===== src/rtl/rgb_led_sequencer.sv =====
// Table-driven RGB LED sequencer: loops over P_STEPS {hold, r, g, b} entries, PWM-dimming each colour.
// Optional macro RGB_SEQ_FADE_EN: duty regs step one LSB per tick toward the next entry's colour.
module rgb_led_sequencer #(
    parameter int unsigned P_STEPS     = 4,
    parameter int unsigned P_PWM_BITS  = 8,
    parameter int unsigned P_HOLD_BITS = 8,
    parameter int unsigned P_TICK_DIV  = 1024
) (
    input  logic                                  i_clk,
    input  logic                                  i_rst,
    input  logic                                  i_start,
    input  logic                                  i_stop,
    input  logic                                  i_wr_en,
    input  logic [$clog2(P_STEPS)-1:0]            i_wr_addr,
    input  logic [P_HOLD_BITS+3*P_PWM_BITS-1:0]   i_wr_data,
    output logic                                  o_wr_ready,
    output logic                                  o_busy,
    output logic [$clog2(P_STEPS)-1:0]            o_step,
    output logic                                  o_led_r,
    output logic                                  o_led_g,
    output logic                                  o_led_b
);

    localparam int unsigned AW = $clog2(P_STEPS);
    localparam int unsigned PB = P_PWM_BITS;
    localparam int unsigned DW = P_HOLD_BITS + 3 * PB;
    localparam int unsigned PW = $clog2(P_TICK_DIV);
    localparam logic [PW-1:0] TickLast = PW'(P_TICK_DIV - 1);

    typedef enum logic [1:0] {StIdle, StLoad, StHold} state_e;

    state_e                 state_q, state_d;
    logic [DW-1:0]          tbl_q [P_STEPS];
    logic [AW-1:0]          step_q, step_d;
    logic [P_HOLD_BITS-1:0] hold_q, hold_d;
    logic [PW-1:0]          presc_q, presc_d;
    logic [PB-1:0]          pwm_q;
    logic [PB-1:0]          duty_r_q, duty_g_q, duty_b_q;
    logic [PB-1:0]          duty_r_d, duty_g_d, duty_b_d;
    logic                   led_r_q, led_g_q, led_b_q;
    logic                   tick, wr_ready;
    logic [DW-1:0]          cur;

    assign wr_ready = (state_q == StIdle);
    assign tick     = (state_q == StHold) && (presc_q == TickLast);
    assign cur      = tbl_q[step_q];

`ifdef RGB_SEQ_FADE_EN
    logic [3*PB-1:0] nxt_rgb;
    assign nxt_rgb = tbl_q[step_q + AW'(1)][3*PB-1:0];

    function automatic logic [PB-1:0] approach(input logic [PB-1:0] v, input logic [PB-1:0] tgt);
        if (v < tgt) return v + PB'(1);
        if (v > tgt) return v - PB'(1);
        return v;
    endfunction
`endif

    always_comb begin
        state_d  = state_q;
        step_d   = step_q;
        hold_d   = hold_q;
        presc_d  = '0;
        duty_r_d = duty_r_q;
        duty_g_d = duty_g_q;
        duty_b_d = duty_b_q;
        // Stop wins over start; start restarts from step 0 from any state.
        if (i_stop) begin
            state_d  = StIdle;
            step_d   = '0;
            duty_r_d = '0;
            duty_g_d = '0;
            duty_b_d = '0;
        end else if (i_start) begin
            state_d = StLoad;
            step_d  = '0;
        end else begin
            case (state_q)
                StLoad: begin
                    duty_r_d = cur[3*PB-1 -: PB];
                    duty_g_d = cur[2*PB-1 -: PB];
                    duty_b_d = cur[PB-1:0];
                    hold_d   = cur[DW-1 -: P_HOLD_BITS];
                    state_d  = StHold;
                end
                StHold: begin
                    presc_d = tick ? '0 : presc_q + PW'(1);
                    if (tick) begin
`ifdef RGB_SEQ_FADE_EN
                        duty_r_d = approach(duty_r_q, nxt_rgb[3*PB-1 -: PB]);
                        duty_g_d = approach(duty_g_q, nxt_rgb[2*PB-1 -: PB]);
                        duty_b_d = approach(duty_b_q, nxt_rgb[PB-1:0]);
`endif
                        if (hold_q == '0) begin
                            state_d = StLoad;
                            step_d  = step_q + AW'(1);
                        end else begin
                            hold_d = hold_q - P_HOLD_BITS'(1);
                        end
                    end
                end
                default: ;
            endcase
        end
    end

    always_ff @(posedge i_clk or posedge i_rst) begin
        if (i_rst) begin
            state_q  <= StIdle;
            step_q   <= '0;
            hold_q   <= '0;
            presc_q  <= '0;
            pwm_q    <= '0;
            duty_r_q <= '0;
            duty_g_q <= '0;
            duty_b_q <= '0;
            led_r_q  <= 1'b1;
            led_g_q  <= 1'b1;
            led_b_q  <= 1'b1;
        end else begin
            state_q  <= state_d;
            step_q   <= step_d;
            hold_q   <= hold_d;
            presc_q  <= presc_d;
            pwm_q    <= pwm_q + PB'(1);
            duty_r_q <= duty_r_d;
            duty_g_q <= duty_g_d;
            duty_b_q <= duty_b_d;
            led_r_q  <= (state_q == StIdle) ? 1'b1 : ~(pwm_q < duty_r_q);
            led_g_q  <= (state_q == StIdle) ? 1'b1 : ~(pwm_q < duty_g_q);
            led_b_q  <= (state_q == StIdle) ? 1'b1 : ~(pwm_q < duty_b_q);
        end
    end

    always_ff @(posedge i_clk or posedge i_rst) begin
        if (i_rst) begin
            for (int i = 0; i < P_STEPS; i++) tbl_q[i] <= '0;
        end else if (i_wr_en && wr_ready) begin
            tbl_q[i_wr_addr] <= i_wr_data;
        end
    end

    assign o_wr_ready = wr_ready;
    assign o_busy     = ~wr_ready;
    assign o_step     = step_q;
    assign o_led_r    = led_r_q;
    assign o_led_g    = led_g_q;
    assign o_led_b    = led_b_q;

endmodule


===== config.mk =====
export PLATFORM = ihp-sg13g2
export DESIGN_NAME = rgb_led_sequencer
export DESIGN_NICKNAME = d
export VERILOG_FILES = /design/src/rtl/rgb_led_sequencer.sv
export SDC_FILE = /design/constraint.sdc
export NUM_CORES = 1
export LEC_CHECK = 0
export BUFFER_PORTS_ARGS = -buffer_cell sg13g2_buf_4
export CORE_MARGIN = 20
export CORE_UTILIZATION = 60
export CTS_BUF_LIST = sg13g2_buf_8
export DETAILED_ROUTE_END_ITERATION = 12
export GPL_ROUTABILITY_DRIVEN = 0
export PLACE_DENSITY = 0.85
export SYNTH_ARGS = -nofsm -noshare
export SYNTH_HDL_FRONTEND = slang
export SYNTH_SLANG_ARGS = --single-unit

===== constraint.sdc =====
create_clock -name i_clk -period 4.45 [get_ports i_clk]
set_input_delay 0 -clock i_clk [delete_from_list [all_inputs] [get_ports i_clk]]
set_output_delay 0 -clock i_clk [all_outputs]
set_load 0.05 [all_outputs]

===== ihp-sg13g2_excerpts/config.mk =====
# Excerpt of ihp-sg13g2/config.mk
# A value set with ?= is a default, which the design's own settings replace.
export DONT_USE_CELLS += \
sg13g2_lgcp_1 \
sg13g2_sighold \
sg13g2_slgcp_1 \
sg13g2_dfrbp_2
export IO_PLACER_V ?= Metal2
export IO_PLACER_H ?= Metal3
export CORE_MARGIN ?= 17.5
export PLACE_DENSITY ?= 0.65
export MIN_ROUTING_LAYER    ?= Metal2
export MAX_ROUTING_LAYER    ?= Metal5

===== ihp-sg13g2_excerpts/tech.lef =====
# Excerpt of ihp-sg13g2/lef/sg13g2_tech.lef
LAYER Metal2
  TYPE ROUTING ;
  DIRECTION VERTICAL ;
  PITCH 0.48 ;
  WIDTH 0.20 ;
END Metal2
LAYER Metal3
  TYPE ROUTING ;
  DIRECTION HORIZONTAL ;
  PITCH 0.42 ;
  WIDTH 0.20 ;
END Metal3
LAYER Metal4
  TYPE ROUTING ;
  DIRECTION VERTICAL ;
  PITCH 0.48 ;
  WIDTH 0.20 ;
END Metal4
LAYER Metal5
  TYPE ROUTING ;
  DIRECTION HORIZONTAL ;
  PITCH 0.42 ;
  WIDTH 0.20 ;
END Metal5
# Excerpt of ihp-sg13g2/lef/sg13g2_stdcell.lef
SITE CoreSite
  CLASS CORE ;
  SIZE 0.48 BY 3.78 ;
END CoreSite

===== ihp-sg13g2_excerpts/setRC.tcl =====
# Excerpt of ihp-sg13g2/setRC.tcl
# Resistance in kohm and capacitance in pF, per um of wire. Final timing uses extracted values instead.
set_layer_rc -layer Metal2 -resistance 2.53519E-03 -capacitance 1.69121E-04
set_layer_rc -layer Metal3 -resistance 1.54329E-03 -capacitance 1.82832E-04
set_layer_rc -layer Metal4 -resistance 6.31424E-04 -capacitance 1.66454E-04
set_layer_rc -layer Metal5 -resistance 6.84051E-04 -capacitance 8.57431E-05
set_wire_rc -signal -resistance 2.07259E-03 -capacitance 1.73072E-04
set_wire_rc -clock -resistance 2.48603E-03 -capacitance 1.44812E-04

===== ihp-sg13g2_excerpts/cells.lib =====
/* An excerpt, not the whole library; the values are those that the flow read. It holds, for a
   selection of cell families, the type with the most total area after synthesis. Some cells of the
   worst setup path after synthesis are included. Delay tables are given for some arcs of that path,
   cut to the rows and columns near its slews and loads. Where several tables fit an arc's edges,
   the slowest sets its delay; tables that set no delay on this path are left out. Everything else
   is left out. */
/* ihp-sg13g2/lib/sg13g2_stdcell_typ_1p20V_25C.lib */
library (sg13g2_stdcell_typ_1p20V_25C) {
  delay_model : table_lookup;
  capacitive_load_unit (1,pf);
  leakage_power_unit : "1pW";
  time_unit : "1ns";
  voltage_unit : "1V";
  nom_temperature : 25;
  nom_voltage : 1.2;
  operating_conditions (sg13g2_stdcell_typ_1p20V_25C) {
    process : 1;
    temperature : 25;
    voltage : 1.2;
  }
  lu_table_template (TIMING_DELAY_7x7ds1) {
    variable_1 : input_net_transition;
    variable_2 : total_output_net_capacitance;
  }
  cell (sg13g2_a22oi_1) {
    area : 10.8486;
    cell_leakage_power : 138.865;
    pin (Y) {
      direction : "output";
      function : "!((A1*A2)+(B1*B2))";
      max_capacitance : 0.3;
      timing () {
        related_pin : "A2";
        timing_sense : negative_unate;
        timing_type : combinational;
        when : "(A1 * B1)";
        cell_fall (TIMING_DELAY_7x7ds1) {
          index_1 ("0.0186, 0.0966");
          index_2 ("0.001, 0.0234");
          values ( \
            "0.0483823, 0.143352", \
            "0.0785711, 0.180684" \
          );
        }
      }
    }
    pin (A1) {
      direction : "input";
      capacitance : 0.00310361;
    }
    pin (A2) {
      direction : "input";
      capacitance : 0.00309569;
    }
    pin (B1) {
      direction : "input";
      capacitance : 0.00303787;
    }
    pin (B2) {
      direction : "input";
      capacitance : 0.00301539;
    }
  }
  cell (sg13g2_buf_2) {
    area : 9.072;
    pin (X) {
      direction : "output";
      function : "A";
      max_capacitance : 0.6;
      timing () {
        related_pin : "A";
        timing_sense : positive_unate;
        timing_type : combinational;
        cell_rise (TIMING_DELAY_7x7ds1) {
          index_1 ("0.0966, 0.174, 0.3294");
          index_2 ("0.0468, 0.078, 0.1296");
          values ( \
            "0.164723, 0.20844, 0.280341", \
            "0.190429, 0.234213, 0.306203", \
            "0.229717, 0.272788, 0.344359" \
          );
        }
      }
    }
    pin (A) {
      direction : "input";
      capacitance : 0.00261926;
    }
  }
  cell (sg13g2_dfrbpq_1) {
    area : 48.9888;
    cell_leakage_power : 510.516;
    pin (Q) {
      direction : "output";
      function : "IQ";
      max_capacitance : 0.3;
      timing () {
        related_pin : "CLK";
        timing_sense : non_unate;
        timing_type : rising_edge;
        cell_rise (TIMING_DELAY_7x7ds1) {
          index_1 ("0.0186, 0.0966, 0.174");
          index_2 ("0.039, 0.0648, 0.108");
          values ( \
            "0.264872, 0.336742, 0.456284", \
            "0.303134, 0.374646, 0.494267", \
            "0.328671, 0.400172, 0.519756" \
          );
        }
      }
    }
    pin (CLK) {
      direction : "input";
      capacitance : 0.00276968;
    }
    pin (D) {
      direction : "input";
      capacitance : 0.00141962;
    }
    pin (RESET_B) {
      direction : "input";
      capacitance : 0.00508666;
    }
    ff (IQ,IQN) {
      clear : "RESET_B'";
      clocked_on : "CLK";
      next_state : "D";
    }
  }
  cell (sg13g2_mux2_1) {
    area : 18.144;
    cell_leakage_power : 246.339;
    pin (X) {
      direction : "output";
      function : "(!S*A0)+(S*A1)";
      max_capacitance : 0.3;
    }
    pin (A0) {
      direction : "input";
      capacitance : 0.00278055;
    }
    pin (A1) {
      direction : "input";
      capacitance : 0.00288461;
    }
    pin (S) {
      direction : "input";
      capacitance : 0.00505031;
    }
  }
  cell (sg13g2_mux4_1) {
    area : 38.1024;
    pin (X) {
      direction : "output";
      function : "(A0*(!S0*!S1))+(A1*(S0*!S1))+(A2*(!S0*S1))+(A3*(S0*S1))";
      max_capacitance : 0.3;
      timing () {
        related_pin : "S0";
        timing_sense : negative_unate;
        timing_type : combinational;
        when : "(A2 * !A3 * S1)";
        cell_fall (TIMING_DELAY_7x7ds1) {
          index_1 ("0.0966, 0.174, 0.3294");
          index_2 ("0.001, 0.0234, 0.039");
          values ( \
            "0.234428, 0.315231, 0.355565", \
            "0.259685, 0.3404, 0.380296", \
            "0.296848, 0.377372, 0.417106" \
          );
        }
      }
    }
    pin (A0) {
      direction : "input";
      capacitance : 0.0027824;
    }
    pin (A1) {
      direction : "input";
      capacitance : 0.00275974;
    }
    pin (A2) {
      direction : "input";
      capacitance : 0.00278105;
    }
    pin (A3) {
      direction : "input";
      capacitance : 0.00284281;
    }
    pin (S0) {
      direction : "input";
      capacitance : 0.00824878;
    }
    pin (S1) {
      direction : "input";
      capacitance : 0.00501805;
    }
  }
  cell (sg13g2_o21ai_1) {
    area : 9.072;
    pin (Y) {
      direction : "output";
      function : "!((A1+A2)*B1)";
      max_capacitance : 0.3;
      timing () {
        related_pin : "A2";
        timing_sense : negative_unate;
        timing_type : combinational;
        cell_rise (TIMING_DELAY_7x7ds1) {
          index_1 ("0.0186, 0.0966, 0.174");
          index_2 ("0.001, 0.0234, 0.039");
          values ( \
            "0.0584838, 0.216364, 0.323736", \
            "0.0878974, 0.251992, 0.359716", \
            "0.108542, 0.286795, 0.394957" \
          );
        }
      }
    }
    pin (A1) {
      direction : "input";
      capacitance : 0.00337155;
    }
    pin (A2) {
      direction : "input";
      capacitance : 0.0033406;
    }
    pin (B1) {
      direction : "input";
      capacitance : 0.00320963;
    }
  }
}

# Word level (Yosys, flattened, before mapping)
# Index checks and enable logic that the tools add are counted.
# totals
wordCells,91
in_bits,39
ff_bits,185
latchBits,0
output_inout_bits,7
memories,0
ramBits,0
romBits,0
# op_classes
n_div,0
n_reduce_logical,15
magnitude_cmp,6
shifts,0
bitwise,8
mul,0
mux,35
addsub,4
eq_ne,8
# op_table
operator,count
128-bit bitwise mux,1
32-bit 2-to-1 mux,3
8-bit 2-to-1 mux,11
32-bit binary-select mux with 2-bit select,1
32-bit demux with 2-bit select,1
10-bit 2-to-1 mux,4
8-bit < comparator,3
2-bit 2-to-1 mux,9
8-bit one-hot mux with 2 select lines,1
"10-bit by 1-bit adder with 10-bit output, second input constant",1
"10-bit == test, second input constant",1
3-bit nonzero test,3
"8-bit by 1-bit adder with 8-bit output, second input constant",1
8-bit zero test,1
"8-bit by 1-bit subtractor with 8-bit output, second input constant",1
"3-bit greater-or-equal comparator, second input constant",2
1-bit NOT,6
2-bit NOT with 3-bit output,2
3-bit AND reduction,2
5-bit AND reduction,1
"2-bit inequality test, second input constant",2
"4-bit by 3-bit inequality test with 1-bit output, second input constant",1
"4-bit inequality test, second input constant",1
2-bit one-hot mux with 2 select lines,1
other kinds (11),16

# Longest topological paths before layout
# logic_depth
word_depth,7
mapped_depth,9
mapped_depth_nobuf,5

# Worst setup path after synthesis
# Ideal clock, no wire load.
# synth_timing
kind,register -> register
startpoint,"register step_q[0], in the netlist o_step[0]"
endpoint,register hold_q[2]
path_slack_ns,3.157
path_buffers,2
path_stages_with_launch,6
t_arrival_ns,1.167
period_less_slack_ns,1.293
setup_ns,0.125
required_time_ns,4.325
cell_sequence,dfrbpq_1 -> buf_2 -> buf_2 -> mux4_1 -> o21ai_1 -> a22oi_1
# synth_between
elab_chain_len,5
# synth_lines
element,line,rtl
from (decl),34,"logic [AW-1:0] step_q, step_d;"
from (signal assigned),122,step_q <= step_d;
2-bit NOT with 3-bit output (not written as such),46,assign cur = tbl_q[step_q];
32-bit binary-select mux with 2-bit select,46,
32-bit 2-to-1 mux (not written as such) (2 in series),46,
8-bit one-hot mux with 2 select lines,78,case (state_q)
to (signal assigned),123,hold_q <= hold_d;
to (decl),35,"logic [P_HOLD_BITS-1:0] hold_q, hold_d;"
# Every way passes these cells. The select of a mux whose other input is x is not followed.
# A chain may end at the register's enable or synchronous reset.

# Worst setup path in the final report
# layout_timing
startpoint,"register step_q[0], in the netlist o_step[0]"
endpoint,register duty_r_q[4]
# layout_between
elab_chain_len,7
# layout_lines
element,line,rtl
2-bit NOT with 3-bit output (not written as such),46,
32-bit binary-select mux with 2-bit select,46,
32-bit 2-to-1 mux (not written as such) (2 in series),46,
8-bit 2-to-1 mux,78,
8-bit 2-to-1 mux,74,end else if (i_start) begin
8-bit 2-to-1 mux,68,if (i_stop) begin
to (signal assigned),126,duty_r_q <= duty_r_d;
to (decl),38,"logic [PB-1:0] duty_r_q, duty_g_q, duty_b_q;"
# Every way passes these cells. The select of a mux whose other input is x is not followed.

# Cells and area after synthesis, for the excerpt's cell types
# synth_cells_by_type
cell_type,count,total_area_um2
dfrbpq_1,185,9062.9
mux2_1,128,2322.4
mux4_1,32,1219.3
a22oi_1,33,358.0
o21ai_1,22,199.6
buf_2,13,117.9
other types (26),224,2110.1
total,637,15390.3

# Cell delays on the worst setup path before layout
# Ideal clock, no wire load.
# synth_path_start
kind,register -> register
launch_clock_arrival_ns,0.0000
# synth_path_arcs
cell_type,pins,edge_in_out,input_slew_ns,output_load_pF,arc_delay_ns
dfrbpq_1,CLK -> Q,rise -> rise,0.0000,0.0527,0.2938
buf_2,A -> X,rise -> rise,0.2204,0.0473,0.2029
buf_2,A -> X,rise -> rise,0.1073,0.0983,0.2403
mux4_1,S0 -> X,rise -> fall,0.2083,0.0032,0.2756
o21ai_1,A2 -> Y,fall -> rise,0.0417,0.0032,0.0825
a22oi_1,A2 -> Y,rise -> fall,0.0748,0.0014,0.0720
# synth_capture
t_arrival_ns,1.1672
required_time_ns,4.3245
path_slack_ns,3.1573

==> flow_summary_export.csv <==
group,metric,value,unit
die,die_w,200,um
clocking,postCtsSetupBuffers,0,
routing,antenna_left,0,
synth,yosysUniqueCellTypes,32,
sta,max-slew-margin-rel,0.802,
pwr,p_sw_frac,0.169,
critical_path,worstPathMaxFanout,8,
run_status,status,"complete, but fails checks",
layout,area_delta_synth_final,15.8,%
critical_path,startpoint_type,"register",
clocking,hold_buffers,36,
die,taps,0,
synth,synthCells,637,
sta,min_period,1950,ps
grt,track_usage,0.0885,
sta,fanout_violations,1,
synth,synth_top_area_cell,"dfrbpq_1",
clocking,numCtsBuffers,49,
pwr,p_clk_frac,0.291,
clocking,clockBufferDepth,3,
clocking,clkSlewWorstSetupHoldPaths,30,ps
synth,synth_nets,676,
synth,yosysTopAreaCellShare,0.589,
layout,multiInputGateArea,5580,um^2
clocking,clock_latency,310,ps
grt,grt_max_degree,17,
grt,gr-total-overflow,0,
sta,rsz0062_at_grt,"false",
synth,syn-cell-area,15400,um^2
pwr,power_density,249,nW/um^2
pwr,comb_power_share,0.088,
synth,ys_top_cells_by_area,"dfrbpq_1 (59%), mux2_1 (15%), mux4_1 (7.9%), a22oi_1 (2.3%), inv_1 (1.6%)",
pwr,pwr-share-seq,0.621,
pwr,vdd_ir_drop_max,2.15,mV
clocking,cts_htree_levels,5,
synth,ys_seq_area_frac,0.589,
sta,max_freq,514,MHz
routing,num_vias,5524,
sta,setup_tns,0,ps
layout,drive_gt1_frac,0.129,
routing,dr.pass1.iters,4,
sta,fin_skew,7.29,ps
clocking,cts_tree,"built",
layout,nFillCells,926,
sta,slew_violations,0,
layout,mostFrequentLayoutCell,"dfrbpq_1",
critical_path,timing.critical_path.to_type,"register",
pwr,p_leak,594,nW
critical_path,path_class,"register to register",
synth,yosys_warnings,1,
layout,final_nets,832,
min_path,hold_path.class,"input pin to register",
placement,io_buffers,45,
grt,antenna_found_initial,0,
run,cap_violations,0,
grt,grt_pass1_vias,5867,
synth,synth-seq-cells,185,
run_status,violations,"fanout limit",
clocking,cts-root-buf,"buf_8",
pwr,p_int,3.68,mW
sta,finalHoldViolCount,0,
routing,drtIter0Drc,266,
routing,avgViaCountPerCell,6.92,
die,die_y,200,um
die,dieArea,40100,um^2
critical_path,crit_arrival,2140,ps
synth,syn_area_per_cell,24.2,um^2
placement,dpl.cell_count,706,
layout,seqCellArea,9060,um^2
clocking,clkSinkCount,185,
die,pin_count,46,
clocking,cts_resized,0,
layout,instances_no_fill,798,
routing,drc,0,
sta,tightestPinTransition,497,ps
layout,final_cell_mix,"dfrbpq_1 (185), mux2_1 (128), buf_1 (68)",
routing,routed_wl,25.9,mm
critical_path,cp.required,4640,ps
sta,period_share,0.437,
die,core-area,24800,um^2
layout,final_area,17800,um^2
pwr,p_switching,0.746,mW
grt,grt_pass1_wl,40.9,mm
sta,setup_viol,0,
die,start_util,0.621,
placement,postPlaceCellArea,16000,um^2
placement,dpl.hpwl,18.2,mm
layout,num_antenna_cells,0,
die,std_cell_rows,41,
routing,routedWlPerCell,32.5,um
final timing paths:
check | from | endpoint | slack, ps | depth (start not counted)
max in group asynchronous | i_rst | tbl_q[100] | 3060 | 8
hold / removal | i_start | state_q[1] | 20 | 3
setup / recovery | o_step[0] | duty_r_q[4] | 2500 | 6
hold reg to reg | pwm_q[1] | pwm_q[1] | 300 | 1
min in group asynchronous | i_rst | tbl_q[26] | 80 | 3
setup reg to reg | o_step[0] | duty_r_q[4] | 2500 | 6
synth_stat cells, drive strengths merged:
cell / n
xnor2: 10
a221oi: 4
or2: 2
o21ai: 22
nand2: 18
nor4: 2
mux4: 32
or3: 1
dfrbpq: 185
or4: 1
inv: 45
a21oi: 13
nor3: 3
xor2: 8
a22oi: 33
and4: 3
and2: 3
a21o: 2
buf: 44
nand3: 14
nor2: 26
mux2: 128
nor2b: 9
nand4: 7
nand2b: 22
through the flow:
step / setup WS (ps) / hold slack [ps] / total power [mW] / util
6_report: 2500 / 24.2 / 4.43 / 0.719
4_1_cts: 2530 / 6.45 / 4.43 / 0.719
5_1_grt: 2400 / 21.9 / 4.55 / 0.719
3_5_place_dp: 2540 / 148 / 3.13 / 0.647
2_1_floorplan: 1100 / 52.7 / 3.02 / -
3_3_place_gp: 2590 / 142 / 3.09 / 0.647
power by group through the flow:
stage	registers (mW)	logic, mW	clock network, mW
after floorplan	2.73	0.288	0
after global placement	2.75	0.344	0
after detailed placement	2.77	0.360	0
after CTS	2.75	0.386	1.29
after global routing	2.77	0.419	1.36
final	2.75	0.388	1.29
state kept, by name, indices dropped and copies added, names as in the netlist, 2 cells and up:
register / count
duty_r_q: 8
presc_q: 10
hold_q: 8
duty_b_q: 8
tbl_q: 128
o_step: 2
state_q: 2
pwm_q: 8
duty_g_q: 8
critical path, cell delays in order, from the launching register on:
cell and delay (ps):
dfrbpq_1 250, buf_1 300, buf_1 390, buf_1 420, mux4_1 320, a22oi_1 100
inv_1 40
cell families after synthesis:
| family | count (synthesis) | share of synthesized area |
|---|---|---|
| flip-flops | 185 | 0.589 |
| multiplexers | 160 | 0.230 |
| AND/OR/NAND/NOR | 111 | 0.0663 |
| buffers and inverters | 89 | 0.0485 |
| AO/OA/AOI/OAI | 74 | 0.0493 |
| XOR/XNOR | 18 | 0.0170 |
area by class of cell:
class,instances,area share
Sequential cell,185,0.509
Multi-Input combinational cell,363,0.313
Timing Repair Buffer,149,0.0973
Clock buffer,49,0.0649
Inverter,45,0.0137
Clock inverter,7,0.00214
metal layers:
layer	wire, um	GRT usage	share of wire	up-vias
Metal1	-	-	-	2771
Metal2	13900	0.225	0.54	2627
Metal3	11200	0.136	0.43	126
Metal4	746	0.00246	0.029	0
Metal5	0	0	0	-
No activity file was read; power rests on OpenSTA's default activity.
